### config.mk
export PLATFORM = ihp-sg13g2
export DESIGN_NAME = bfusion1d_mac_seq
export DESIGN_NICKNAME = d
export VERILOG_FILES = /design/src/rtl/bfusion1d_mac_seq.sv
export SDC_FILE = /design/constraint.sdc
export NUM_CORES = 1
export LEC_CHECK = 0
export ABC_AREA = 1
export BUFFER_PORTS_ARGS = -buffer_cell sg13g2_buf_4
export CORE_MARGIN = 22
export CORE_UTILIZATION = 30
export CTS_CLUSTER_DIAMETER = 50
export DETAILED_ROUTE_END_ITERATION = 10
export HOLD_SLACK_MARGIN = 0.02
export PLACE_DENSITY = 0.53
export SLEW_MARGIN = 10
export SYNTH_ARGS = -nofsm -noshare
export SYNTH_HDL_FRONTEND = slang
export SYNTH_SLANG_ARGS = --single-unit
export TNS_END_PERCENT = 10
### constraint.sdc
create_clock -name clk -period 1.1 [get_ports clk]
set_input_delay 0.055 -clock clk [delete_from_list [all_inputs] [get_ports clk]]
set_output_delay 0.055 -clock clk [all_outputs]
set_load 0.01 [all_outputs]
### src/rtl/bfusion1d_mac_seq.sv
// Job sequencer for one 1D BitFusion MAC: streams a job's operands into the MAC and returns its dot product.
// Latency: result valid 4 cycles after the last operand is accepted; op_ready only in RUN, cfg_ready only in IDLE.
// Backpressure: res_z is held until res_ready; BFSEQ_SAT_EN adds clamping and the res_sat flag.
module bfusion1d_mac_seq #(
  parameter int HEADROOM = 4,
  parameter int LEN_W    = 8
) (
  input  logic                   clk,
  input  logic                   rst,
  input  logic                   cfg_valid,
  output logic                   cfg_ready,
  input  logic                   cfg_mode,
  input  logic [LEN_W-1:0]       cfg_len,
  input  logic                   op_valid,
  output logic                   op_ready,
  input  logic [15:0]            op_a,
  input  logic [7:0]             op_w,
  output logic                   res_valid,
  input  logic                   res_ready,
  output logic [16+HEADROOM-1:0] res_z,
`ifdef BFSEQ_SAT_EN
  output logic                   res_sat,
`endif
  output logic                   mac_rst,
  output logic                   mac_accu_rst,
  output logic [15:0]            mac_a,
  output logic [7:0]             mac_w,
  output logic                   mac_mode,
  input  logic [16+HEADROOM-1:0] mac_z
);

  localparam int ZW = 16 + HEADROOM;
  localparam int MW = 13 + HEADROOM;

  typedef enum logic [2:0] {S_HOLD, S_IDLE, S_RUN, S_DRAIN, S_RESP} state_t;

  state_t                r_state, w_next;
  logic                  r_hold;
  logic [1:0]            r_drn;
  logic [LEN_W-1:0]      r_cnt, r_len;
  logic                  r_mode;
  logic [ZW-1:0]         r_res;
  logic                  w_last;
  logic signed [ZW-1:0]  w_full, w_res;

  assign w_last   = (r_cnt == r_len);
  assign mac_rst  = rst;
  assign mac_mode = r_mode;
  assign res_z    = r_res;

  // Mode 1 leaves the MAC's upper accumulator bits stale, so only the low part is trusted.
  assign w_full = r_mode ? {{(ZW-MW){mac_z[MW-1]}}, mac_z[MW-1:0]} : mac_z;

`ifdef BFSEQ_SAT_EN
  logic signed [ZW-1:0] w_lo, w_hi;
  logic                 w_sat, r_sat;
  assign res_sat = r_sat;
  always_comb begin
    w_lo  = r_mode ? ZW'(-4096) : ZW'(-32768);
    w_hi  = r_mode ? ZW'(4095)  : ZW'(32767);
    w_res = w_full;
    w_sat = 1'b0;
    if (w_full < w_lo) begin
      w_res = w_lo;
      w_sat = 1'b1;
    end else if (w_full > w_hi) begin
      w_res = w_hi;
      w_sat = 1'b1;
    end
  end
`else
  assign w_res = w_full;
`endif

  always_comb begin
    w_next       = r_state;
    cfg_ready    = 1'b0;
    op_ready     = 1'b0;
    res_valid    = 1'b0;
    mac_accu_rst = 1'b0;
    mac_a        = '0;
    mac_w        = '0;
    case (r_state)
      S_HOLD:  if (r_hold) w_next = S_IDLE;
      S_IDLE: begin
        cfg_ready = 1'b1;
        if (cfg_valid) w_next = S_RUN;
      end
      S_RUN: begin
        op_ready = 1'b1;
        if (op_valid) begin
          mac_a        = op_a;
          mac_w        = op_w;
          mac_accu_rst = (r_cnt == '0);
          if (w_last) w_next = S_DRAIN;
        end
      end
      S_DRAIN: if (r_drn == 2'd2) w_next = S_RESP;
      S_RESP: begin
        res_valid = 1'b1;
        if (res_ready) w_next = S_IDLE;
      end
      default: w_next = S_HOLD;
    endcase
    // Never hand out a handshake or drive the MAC during a reset cycle.
    if (rst) begin
      cfg_ready    = 1'b0;
      op_ready     = 1'b0;
      mac_accu_rst = 1'b0;
      mac_a        = '0;
      mac_w        = '0;
    end
  end

  always_ff @(posedge clk) begin
    if (rst) begin
      r_state <= S_HOLD;
      r_hold  <= 1'b0;
      r_drn   <= '0;
      r_cnt   <= '0;
      r_len   <= '0;
      r_mode  <= 1'b0;
      r_res   <= '0;
`ifdef BFSEQ_SAT_EN
      r_sat   <= 1'b0;
`endif
    end else begin
      r_state <= w_next;
      case (r_state)
        S_HOLD: r_hold <= 1'b1;
        S_IDLE: if (cfg_valid) begin
          r_mode <= cfg_mode;
          r_len  <= cfg_len;
          r_cnt  <= '0;
        end
        S_RUN: if (op_valid) begin
          r_cnt <= r_cnt + 1'b1;
          r_drn <= '0;
        end
        S_DRAIN: begin
          r_drn <= r_drn + 1'b1;
          if (r_drn == 2'd2) begin
            r_res <= w_res;
`ifdef BFSEQ_SAT_EN
            r_sat <= w_sat;
`endif
          end
        end
        default: ;
      endcase
    end
  end

endmodule

==> reports/metrics.csv, run 1 <==
stage,metric,value,unit
die,Well Taps,0,
sta,Fin. Hold Viols,0,
global_routing,Total GRT Usage,0.0585,
die,row count,30,
critical_path,WP data required,1.21,ns
drt,final WL,11200,µm
drt,# DRC,0,
die,die height,161,µm
die,core area,13300,µm²
cts,TritonCTS Sinks,43,
yosys,top cell type by total area after synthesis,dfrbpq_1,
yosys,Ys Warns,1,
cells_and_area,Antenna diodes,0,
critical_path,CP max stage cell,dfrbpq_2,
sta,max_slew headroom,0.930,
hold_path,hold depth,3,
global_routing,first-pass GRT wire length,16800,µm
critical_path,CP dominant cell by count,buf_1,
cells_and_area,most frequent cells in the layout,"107 x buf_4, 48 x inv_1, 43 x tiehi",
die,DIE AREA,26000,µm²
cells_and_area,multi-input logic area,1710,µm²
critical_path,top cell family by delay on the critical path,buffers and inverters,
cts,Clock Pin Slew Worst Setup and Hold Paths,0.05,ns
critical_path,worst path cell trace,"inv_4, nor3_2, inv_2, buf_1, buf_1, buf_1, buf_1, buf_1, buf_2, nor3_2, o21ai_1, a21oi_1",
cts,Root Buffer,buf_4,
cells_and_area,post-layout util,0.542,
power_and_ir_drop,PD cells,587,nW/µm²
critical_path,"Max FO, Critical Path",2,
outcome,status,"complete, but fails checks",
sta,RSZ-0062 raised after global routing,yes,
power_and_ir_drop,Pleak,437,nW
flow_run,maxcap violations,0,
cells_and_area,Fillers,772,
yosys,"flops & latches, synth",43,
sta,fmax,0.856,GHz
yosys,ranking of synthesized cells by area,"dfrbpq_1 51%, a21oi_1 8.8%, o21ai_1 6.8%",
cells_and_area,"most common cell after layout, fill and taps aside",buf_4,
power_and_ir_drop,maximum vdd drop,0.0210,V
yosys,distinct cell type count after synthesis,25,
yosys,Syn Std Cell Area,4130,µm²
cts,worst-case clock buffer depth,2,
placed_design,post-DP HPWL,8610,µm
cells_and_area,nets,560,
critical_path,"Data arrival, critical path",1.27,ns
critical_path,CP endpoint kind,flop,
cts,CTS tree,done,
global_routing,gr ovfl total,0,
die,Initial Util,0.311,
critical_path,WS Path Type,reg2reg,
placed_design,GPL Wtd Cong,0.640,
sta,Final Skew,0.00544,ns
hold_path,Hold Path Sink,res_z[18],
sta,setup TNS,-1.45,ns
cts,clock latency on the worst-skew pair,0.23,ns
critical_path,Crit path buffers/inverters,8,
placed_design,Port Buffers,107,
cells_and_area,Syn-to-layout area delta,74.4,%
drt,Initial DRT Pass Iterations,4,
placed_design,placed instance count,441,
cells_and_area,register area,2110,µm²
cells_and_area,fraction of layout cells with a size suffix above 1,0.350,
drt,vias,2323,
outcome,failing checks,negative setup slack,
critical_path,CP Launch Point,r_state[1],
die,Ports,108,
placed_design,Setup WS pre-CTS,-0.0284,ns
critical_path,CP startpoint kind,flop,
critical_path,Max stage delay on crit path,0.21,ns
drt,via/cell ratio,4.60,
cts,H-tree levels,3,
sta,Worst-Margin Slew,0.176,ns
hold_path,worst hold path type,in2reg,
sta,period utilization,1.06,
yosys,cells after synthesis,280,
die,Die X,161,µm
hold_path,Worst Hold Launch,mac_z[18],
drt,Initial DRC Count,62,
sta,final-report max-slew violation count,0,
sta,setup ws final,-0.0682,ns
sta,post-layout minimum cycle time,1.17,ns
critical_path,Worst R2R End,r_cnt[1],
global_routing,vias in the first global route,2528,
cells_and_area,Finished Layout Cells,505,
drt,DR WL/cell,22.1,µm
critical_path,Worst R2R Start,r_state[1],
critical_path,R2R setup slack,-0.07,ns
yosys,top-area cell type share of the netlist area,0.510,
sta,Worst Hold Slack,0.0488,ns
sta,final-report setup violation count,45,
critical_path,Reg2Reg Depth,12,
yosys,sequential share of the synthesized area,0.510,
global_routing,largest net degree at the start of global routing,9,
drt,Post-DRT Antenna Nets,0,
sta,max-fanout violation count,0,
yosys,Synth Flop Type,dfrbpq_1,
cts,CTS buffer count,9,
yosys,"Avg Cell Area, Syn",14.7,µm²
global_routing,initial antenna violation count,0,
==> cells in the mapped netlist, types with 2 or more instances <==
| master | count |
|---|---|
| inv_1 | 44 |
| nor2b_1 | 26 |
| inv_4 | 3 |
| nor2_1 | 16 |
| buf_1 | 7 |
| buf_2 | 4 |
| nor3_2 | 2 |
| dfrbpq_1 | 43 |
| nand3_1 | 5 |
| nand3b_1 | 3 |
| nand2_1 | 22 |
| nor2_2 | 7 |
| a21oi_1 | 40 |
| nor3_1 | 9 |
| o21ai_1 | 31 |
| xnor2_1 | 8 |
| nand2_2 | 2 |
==> state kept, by name (all words and copies together) (netlist names) <==
name,cells
r_state,3
res_z,20
r_hold,1
r_drn,2
mac_mode,1
r_cnt,8
r_len,8
==> timing repair <==
| action | CTS | global route |
|---|---|---|
| setup buffers | 19 | 6 |
| resized for setup | 34 | 18 |
| hold buffers | 27 | 0 |
| pin swaps | 6 | 8 |
| endpoints found under the setup margin | 40 | 61 |
| hold endpoints to repair | 30 | 0 |
==> where the power goes <==
part | internal [mW] | switching (mW)
logic | 0.615 | 0.541
registers | 2.30 | 0.0770
clock network | 0.315 | 0.376
==> kinds of logic (layout without fill, tap and decap cells) <==
logic type,Yosys count,in the layout,synth area share
other,1,43,0.00176
DFF,43,43,0.510
and+or+nand+nor,95,95,0.203
buffers and inverters,60,243,0.0945
AOI/OAI and AO/OA,72,72,0.159
xor gates and xnor gates,9,9,0.0316
==> per-layer routing <==
metal	track usage	vias up	wire, µm
Metal5	0	-	0
Metal4	0	0	147
Metal3	0.101	27	5400
Metal2	0.137	968	5610
Metal1	-	1328	-
==> final cells by class <==
class | count | area share
Clock inverter | 5 | 0.00378
Sequential cell | 43 | 0.293
Inverter | 48 | 0.0391
Timing Repair Buffer | 181 | 0.365
Tie cell | 43 | 0.0433
Clock buffer | 9 | 0.0181
Multi-Input combinational cell | 176 | 0.238
==> worst reg2reg max path, stage by stage, from the launching register on <==
cell,delay (ns)
dfrbpq_2,0.21
inv_4,0.03
nor3_2,0.11
inv_2,0.05
buf_1,0.07
buf_1,0.06
buf_1,0.07
buf_1,0.06
buf_1,0.06
buf_2,0.07
nor3_2,0.10
o21ai_1,0.08
a21oi_1,0.08
==> worst max-delay path by stage <==
stage | cells past startpoint | end | slack, ns
after floorplan | 8 | r_cnt[7] | 0.12
after detailed placement | 8 | res_z[11] | -0.03
final | 12 | r_cnt[1] | -0.07
after CTS | 8 | mac_a[10] | -0.12
after global placement | 8 | res_z[10] | -0.007
after global routing | 10 | r_cnt[7] | -0.14
==> per-stage QoR <==
| step | instance area, µm² | total power, mW |
|---|---|---|
| after detailed placement | 6150 | 3.29 |
| after global routing | 7200 | 4.44 |
| after CTS | 7070 | 4.18 |
| final | 7200 | 4.23 |
| after global placement | 6150 | 3.28 |
| after floorplan | 4430 | 2.93 |
No activity file was read; power rests on OpenSTA's default activity.
==> inputs of run 2 (changes only) <==
--- a/config.mk
+++ b/config.mk
@@ -13,6 +13,8 @@
 export DETAILED_ROUTE_END_ITERATION = 10
 export HOLD_SLACK_MARGIN = 0.02
 export PLACE_DENSITY = 0.53
+export REMOVE_ABC_BUFFERS = 1
+export SKIP_LAST_GASP = 1
 export SLEW_MARGIN = 10
 export SYNTH_ARGS = -nofsm -noshare
 export SYNTH_HDL_FRONTEND = slang
==> constraint.sdc (replaced) <==
create_clock -name clk -period 1.1 [get_ports clk]
set_input_delay 0.055 -clock clk [delete_from_list [all_inputs] [get_ports clk]]
set_output_delay 0.055 -clock clk [all_outputs]
set_load 0.1 [all_outputs]
==> run 2 against run 1 <==
Against the previous run: the flow still finishes with violations (negative setup slack); critical path depth is 3 lower; sequential power is essentially flat; clock power is 3% lower; worst hold slack got worse by 0.00053 ns; design area is 2.0% higher; worst setup slack worse by 0.040 ns; maximum frequency is 3.3% lower; largest cell class unchanged.
==> reports/metrics.csv, run 2 (synthesized netlist as in run 1, its figures left out) <==
stage,metric,value,unit,change
cells_and_area,register area,2110,µm²,unchanged
cts,Root Buffer,buf_4,,
cts,clock latency on the worst-skew pair,0.23,ns,about the same
drt,vias,2327,,+0.17%
sta,Worst Hold Slack,0.0483,ns,-0.000529 ns
critical_path,WS Path Type,reg2out,,
cells_and_area,Syn-to-layout area delta,77.9,%,
critical_path,Worst R2R End,r_cnt[7],,
sta,setup ws final,-0.109,ns,-0.0405 ns
cells_and_area,post-layout util,0.553,,+0.0109
placed_design,area of placed instances,6220,µm²,+1.2%
global_routing,gr ovfl total,0,,unchanged
drt,via/cell ratio,4.65,,+1.2%
die,die height,161,µm,unchanged
drt,Initial DRC Count,51,,-18%
critical_path,Crit path buffers/inverters,5,,-3
cells_and_area,most frequent cells in the layout,"92 x buf_4, 48 x inv_1, 43 x tiehi",,
cts,worst-case clock buffer depth,2,,unchanged
cts,TritonCTS Sinks,43,,unchanged
power_and_ir_drop,combinational share of power,0.310,,+0.037
power_and_ir_drop,Switch Pwr,1.18,mW,+19%
global_routing,initial antenna violation count,0,,unchanged
die,DIE AREA,26000,µm²,unchanged
die,Initial Util,0.311,,unchanged
cells_and_area,nets,555,,-0.89%
power_and_ir_drop,maximum vdd drop,0.00704,V,-66%
placed_design,GPL Wtd Cong,0.624,,-2.6%
power_and_ir_drop,clock network power share,0.153,,-0.011
critical_path,CP startpoint kind,flop,,
global_routing,vias in the first global route,2486,,-1.7%
power_and_ir_drop,Pleak,442,nW,+1.1%
global_routing,largest net degree at the start of global routing,9,,unchanged
drt,# DRC,0,,unchanged
cells_and_area,multi-input logic area,1710,µm²,-0.42%
sta,max_slew headroom,0.924,,-0.00602
cells_and_area,"most common cell after layout, fill and taps aside",buf_4,,
critical_path,"Max FO, Critical Path",7,,+5
cts,Clock Pin Slew Worst Setup and Hold Paths,0.05,ns,about the same
cts,CTS tree,done,,
placed_design,Setup WS pre-CTS,-0.0317,ns,-0.00327 ns
outcome,failing checks,negative setup slack,,
sta,Final Skew,0.00554,ns,+0.000101 ns
critical_path,Worst R2R Start,r_state[1],,
die,Ports,108,,unchanged
cells_and_area,fraction of layout cells with a size suffix above 1,0.346,,-0.00450
die,core area,13300,µm²,unchanged
sta,final-report max-slew violation count,0,,unchanged
global_routing,Total GRT Usage,0.0574,,-0.00115
cells_and_area,fin area,7350,µm²,+2.0%
sta,final-report setup violation count,36,,-20%
critical_path,CP Launch Point,r_state[1],,
critical_path,Reg2Reg Depth,10,,-2
power_and_ir_drop,PD cells,601,nW/µm²,+2.3%
critical_path,top cell family by delay on the critical path,buffers and inverters,,
critical_path,CP max stage cell,dfrbpq_2,,
outcome,status,"complete, but fails checks",,
die,Well Taps,0,,unchanged
critical_path,R2R setup slack,-0.07,ns,about the same
sta,post-layout minimum cycle time,1.21,ns,+0.0405 ns
critical_path,Max stage delay on crit path,0.20,ns,about the same
placed_design,post-DP HPWL,8520,µm,-1.0%
drt,DR WL/cell,21.6,µm,-2.4%
sta,max-fanout violation count,0,,unchanged
sta,Fin. Hold Viols,0,,unchanged
sta,period utilization,1.10,,+0.0368
critical_path,number of cells on the critical path,9,,-3
drt,final WL,10800,µm,-3.4%
cells_and_area,Finished Layout Cells,500,,-0.99%
cells_and_area,max FFs per register,20,,unchanged
global_routing,first-pass GRT wire length,16400,µm,-2.6%
cts,CTS buffer count,9,,unchanged
placed_design,Port Buffers,107,,unchanged
critical_path,CP endpoint kind,output port,,
drt,Initial DRT Pass Iterations,4,,unchanged
power_and_ir_drop,Pint,3.23,mW,-0.16%
power_and_ir_drop,Switching Fraction,0.268,,+0.0332
cts,H-tree levels,3,,unchanged
die,row count,30,,unchanged
critical_path,WP data required,1.04,ns,-0.17 ns
sta,Worst-Margin Slew,0.191,ns,+0.0151 ns
sta,RSZ-0062 raised after global routing,yes,,
placed_design,placed instance count,446,,+1.1%
cells_and_area,Antenna diodes,0,,unchanged
cells_and_area,Fillers,727,,-5.8%
critical_path,worst path cell trace,"inv_4, nor3_2, inv_2, nor2_2, nand2_2, buf_8, buf_2, nor3_2, buf_8",,
critical_path,"Data arrival, critical path",1.15,ns,-0.12 ns
critical_path,CP endpoint,mac_accu_rst,,
sta,fmax,0.827,GHz,-3.3%
drt,Post-DRT Antenna Nets,0,,unchanged
power_and_ir_drop,Power Total,4.41,mW,+4.4%
flow_run,maxcap violations,0,,unchanged
sta,setup TNS,-2.43,ns,-0.982 ns
power_and_ir_drop,Seq pwr share,0.537,,-0.026
hold_path,worst hold path type,in2reg,,
die,Die X,161,µm,unchanged
## run 2: what timing repair did
item,CTS,global route
resized for setup,50,14
pin swaps,2,3
gates cloned,0,0
setup endpoints to repair,36,67
setup buffers,12,2
endpoints found under the hold margin,27,0
hold buffers,27,0
## run 2: worst min path at each step
stage | end | from | depth (start not counted)
3_5_place_dp | r_hold | rst | 2
2_1_floorplan | r_cnt[0] | rst | 1
6_report | res_z[17] | mac_z[17] | 3
4_1_cts | res_z[17] | mac_z[17] | 3
3_3_place_gp | r_hold | rst | 2
5_1_grt | r_state[2] | res_ready | 3
## run 2: layout make-up
class / count / share of cell area
flip-flops and latches: 43 / 0.287
clock buffers: 9 / 0.0178
multi-input cells: 176 / 0.232
tie cells: 43 / 0.0425
inverters: 48 / 0.0383
clock inverters: 5 / 0.00370
repair buffers: 176 / 0.378
## run 2: layer usage
metal / share of wire / up-vias / global-route usage / wire [µm]
Metal4: 0.0090 / 0 / 0 / 97
Metal2: 0.50 / 981 / 0.132 / 5410
Metal3: 0.49 / 28 / 0.101 / 5280
Metal1: - / 1318 / - / -
Metal5: 0 / - / 0 / 0
## run 2: tightest hold or removal path: cells and delay by family
kind	cells	cell delay [ns]
buf+inv	1	0.06
compound gates	2	0.13
## run 2: power by group through the flow
stage	clock (mW)	sequential, mW	combinational, mW
finish	0.673	2.37	1.37
global route	0.778	2.38	1.48
CTS	0.711	2.37	1.30
detailed placement	0	2.40	1.12
global placement	0	2.40	1.12
floorplan	0	2.42	0.701
==> inputs of run 3 (changes only) <==
--- a/config.mk
+++ b/config.mk
@@ -8,15 +8,15 @@
 export ABC_AREA = 1
 export BUFFER_PORTS_ARGS = -buffer_cell sg13g2_buf_4
 export CORE_MARGIN = 22
-export CORE_UTILIZATION = 30
+export CORE_UTILIZATION = 44
 export CTS_CLUSTER_DIAMETER = 50
 export DETAILED_ROUTE_END_ITERATION = 10
 export HOLD_SLACK_MARGIN = 0.02
-export PLACE_DENSITY = 0.53
+export PLACE_DENSITY = 0.74
 export REMOVE_ABC_BUFFERS = 1
 export SKIP_LAST_GASP = 1
 export SLEW_MARGIN = 10
 export SYNTH_ARGS = -nofsm -noshare
 export SYNTH_HDL_FRONTEND = slang
 export SYNTH_SLANG_ARGS = --single-unit
-export TNS_END_PERCENT = 10
+export TNS_END_PERCENT = 30
==> constraint.sdc (replaced) <==
create_clock -name clk -period 1.1 [get_ports clk]
set_input_delay 0 -clock clk [delete_from_list [all_inputs] [get_ports clk]]
set_output_delay 0 -clock clk [all_outputs]
set_load 0.1 [all_outputs]
==> run 3 against run 2 <==
Against the previous run: the flow still finishes with violations (negative setup slack); maximum frequency shrank 3.2%; via count increased by 7.9%; sequential cell count is the same; critical path depth unchanged; worst hold slack gained 0.018 ns; die area down 24%; utilization up 25 points; total power increased by 0.42%; first-iteration DRC count rose to 3.7 times the previous value; clock skew barely moved; worst setup slack lost 0.040 ns.
==> reports/metrics.csv, run 3 (synthesized netlist as in run 1, its figures left out) <==
stage,metric,value,unit,change
sta,setup ws final,-0.148,ns,-0.0396 ns
hold_path,worst hold path type,in2reg,,
critical_path,R2R setup slack,-0.15,ns,-0.08 ns
die,Die X,141,µm,-13%
cts,clock latency on the worst-skew pair,0.23,ns,about the same
sta,post-layout minimum cycle time,1.25,ns,+0.0396 ns
drt,Initial DRT Pass Iterations,4,,unchanged
global_routing,vias in the first global route,2532,,+1.9%
cells_and_area,max FFs per register,20,,unchanged
placed_design,Setup WS pre-CTS,-0.00469,ns,+0.0270 ns
sta,Worst Hold Slack,0.0668,ns,+0.0185 ns
critical_path,WS Path Type,reg2reg,,
critical_path,Worst R2R End,res_z[8],,
drt,Post-DRT Antenna Nets,0,,unchanged
cells_and_area,fraction of layout cells with a size suffix above 1,0.344,,-0.00206
cts,worst-case clock buffer depth,2,,unchanged
cts,CTS tree,done,,
power_and_ir_drop,Pleak,193,nW,-56%
die,Ports,108,,unchanged
drt,Initial DRC Count,187,,+270%
critical_path,Worst R2R Start,r_state[0],,
sta,max-fanout violation count,0,,unchanged
hold_path,Hold Path Sink,r_hold,,
cells_and_area,Syn-to-layout area delta,77.6,%,
sta,period utilization,1.13,,+0.0360
critical_path,CP startpoint kind,flop,,
critical_path,"Data arrival, critical path",1.33,ns,+0.18 ns
power_and_ir_drop,PD cells,604,nW/µm²,+0.60%
cts,H-tree levels,3,,unchanged
placed_design,area of placed instances,6110,µm²,-1.7%
critical_path,"Max FO, Critical Path",8,,+1
die,Initial Util,0.453,,+0.142
drt,final WL,11600,µm,+7.5%
die,DIE AREA,19800,µm²,-24%
global_routing,largest net degree at the start of global routing,9,,unchanged
cts,Clock Pin Slew Worst Setup and Hold Paths,0.04,ns,about the same
cts,Root Buffer,buf_4,,
cells_and_area,Finished Layout Cells,503,,+0.60%
die,row count,25,,-17%
placed_design,GPL Wtd Cong,0.591,,-5.3%
global_routing,first-pass GRT wire length,17000,µm,+3.5%
cells_and_area,nets,558,,+0.54%
placed_design,post-DP HPWL,8310,µm,-2.5%
sta,Worst-Margin Slew,0.175,ns,-0.0157 ns
cells_and_area,most frequent cells in the layout,"91 x buf_4, 48 x inv_1, 43 x tiehi",,
sta,RSZ-0062 raised after global routing,yes,,
drt,DR WL/cell,23.1,µm,+6.9%
cts,TritonCTS Sinks,43,,unchanged
placed_design,placed instance count,440,,-1.3%
global_routing,Total GRT Usage,0.0779,,+0.0205
cts,CTS buffer count,9,,unchanged
cells_and_area,"most common cell after layout, fill and taps aside",buf_4,,
outcome,failing checks,negative setup slack,,
outcome,status,"complete, but fails checks",,
cells_and_area,fin area,7330,µm²,-0.17%
sta,Final Skew,0.00592,ns,+0.000384 ns
global_routing,gr ovfl total,0,,unchanged
critical_path,WP data required,1.19,ns,+0.15 ns
global_routing,initial antenna violation count,0,,unchanged
flow_run,maxcap violations,0,,unchanged
hold_path,hold depth,3,,unchanged
sta,fmax,0.801,GHz,-3.2%
drt,via/cell ratio,4.99,,+7.2%
hold_path,Worst Hold Launch,rst,,
sta,final-report max-slew violation count,0,,unchanged
sta,Fin. Hold Viols,0,,unchanged
power_and_ir_drop,maximum vdd drop,0.0111,V,+58%
die,Well Taps,0,,unchanged
sta,max_slew headroom,0.930,,+0.00626
drt,vias,2510,,+7.9%
sta,final-report setup violation count,51,,+42%
cells_and_area,Antenna diodes,0,,unchanged
cells_and_area,post-layout util,0.804,,+0.251
drt,# DRC,0,,unchanged
critical_path,Reg2Reg Depth,9,,-1
die,die height,141,µm,-13%
die,core area,9120,µm²,-31%
placed_design,Port Buffers,107,,unchanged
critical_path,CP endpoint kind,flop,,
## run 3: report_power, final
part / internal [mW] / switching [mW]
Combinational: 0.609 / 0.774
Clock: 0.314 / 0.363
Sequential: 2.30 / 0.0681
## run 3: layout make-up
type                            instances  area (µm²)
Tie cell                               43         312
Clock inverter                          5        27.2
Sequential cell                        43        2110
Clock buffer                            9         131
Multi-Input combinational cell        176        1720
Timing Repair Buffer                  179        2750
Fill cell                             353        1780
Inverter                               48         281
## run 3: how the worst max path moves through the flow
stage / depth (start not counted) / from / end / slack (ns)
floorplan: 6 / r_state[1] / mac_accu_rst / -1.10
global placement: 7 / r_state[0] / r_cnt[6] / 0.04
detailed placement: 8 / r_state[2] / r_cnt[6] / -0.005
CTS: 8 / r_state[1] / mac_a[11] / -0.08
global route: 9 / r_state[0] / res_z[8] / -0.20
finish: 9 / r_state[0] / res_z[8] / -0.15
## run 3: metrics by stage
stage | power, mW | TNS [ns]
4_1_cts | 4.37 | -2.12
2_1_floorplan | 3.12 | -24.39
3_3_place_gp | 3.47 | 0
5_1_grt | 4.61 | -7.14
6_report | 4.43 | -2.07
3_5_place_dp | 3.49 | -0.00469
## run 3: per-layer routing
layer | vias to the layer above | track usage | routed length, µm
Metal1 | 1322 | - | -
Metal2 | 1128 | 0.192 | 5900
Metal3 | 60 | 0.127 | 5350
Metal4 | 0 | 0 | 349
Metal5 | - | 0 | 0
## run 3: critical path, stage by stage, from the launching register on
cell and delay, ns:
dfrbpq_2 0.21, buf_1 0.10, inv_1 0.07, nor3_2 0.14, inv_1 0.07, nor2_2 0.10
buf_8 0.12, buf_8 0.08, o21ai_1 0.10, a21oi_1 0.12
## run 3: what timing repair did
item	4_1_cts	5_1_grt
setup buffers	10	8
endpoints found under the setup margin	30	65
hold buffers	31	0
cloned	0	0
endpoints found under the hold margin	32	0
pin swaps	3	6
resized for setup	61	4
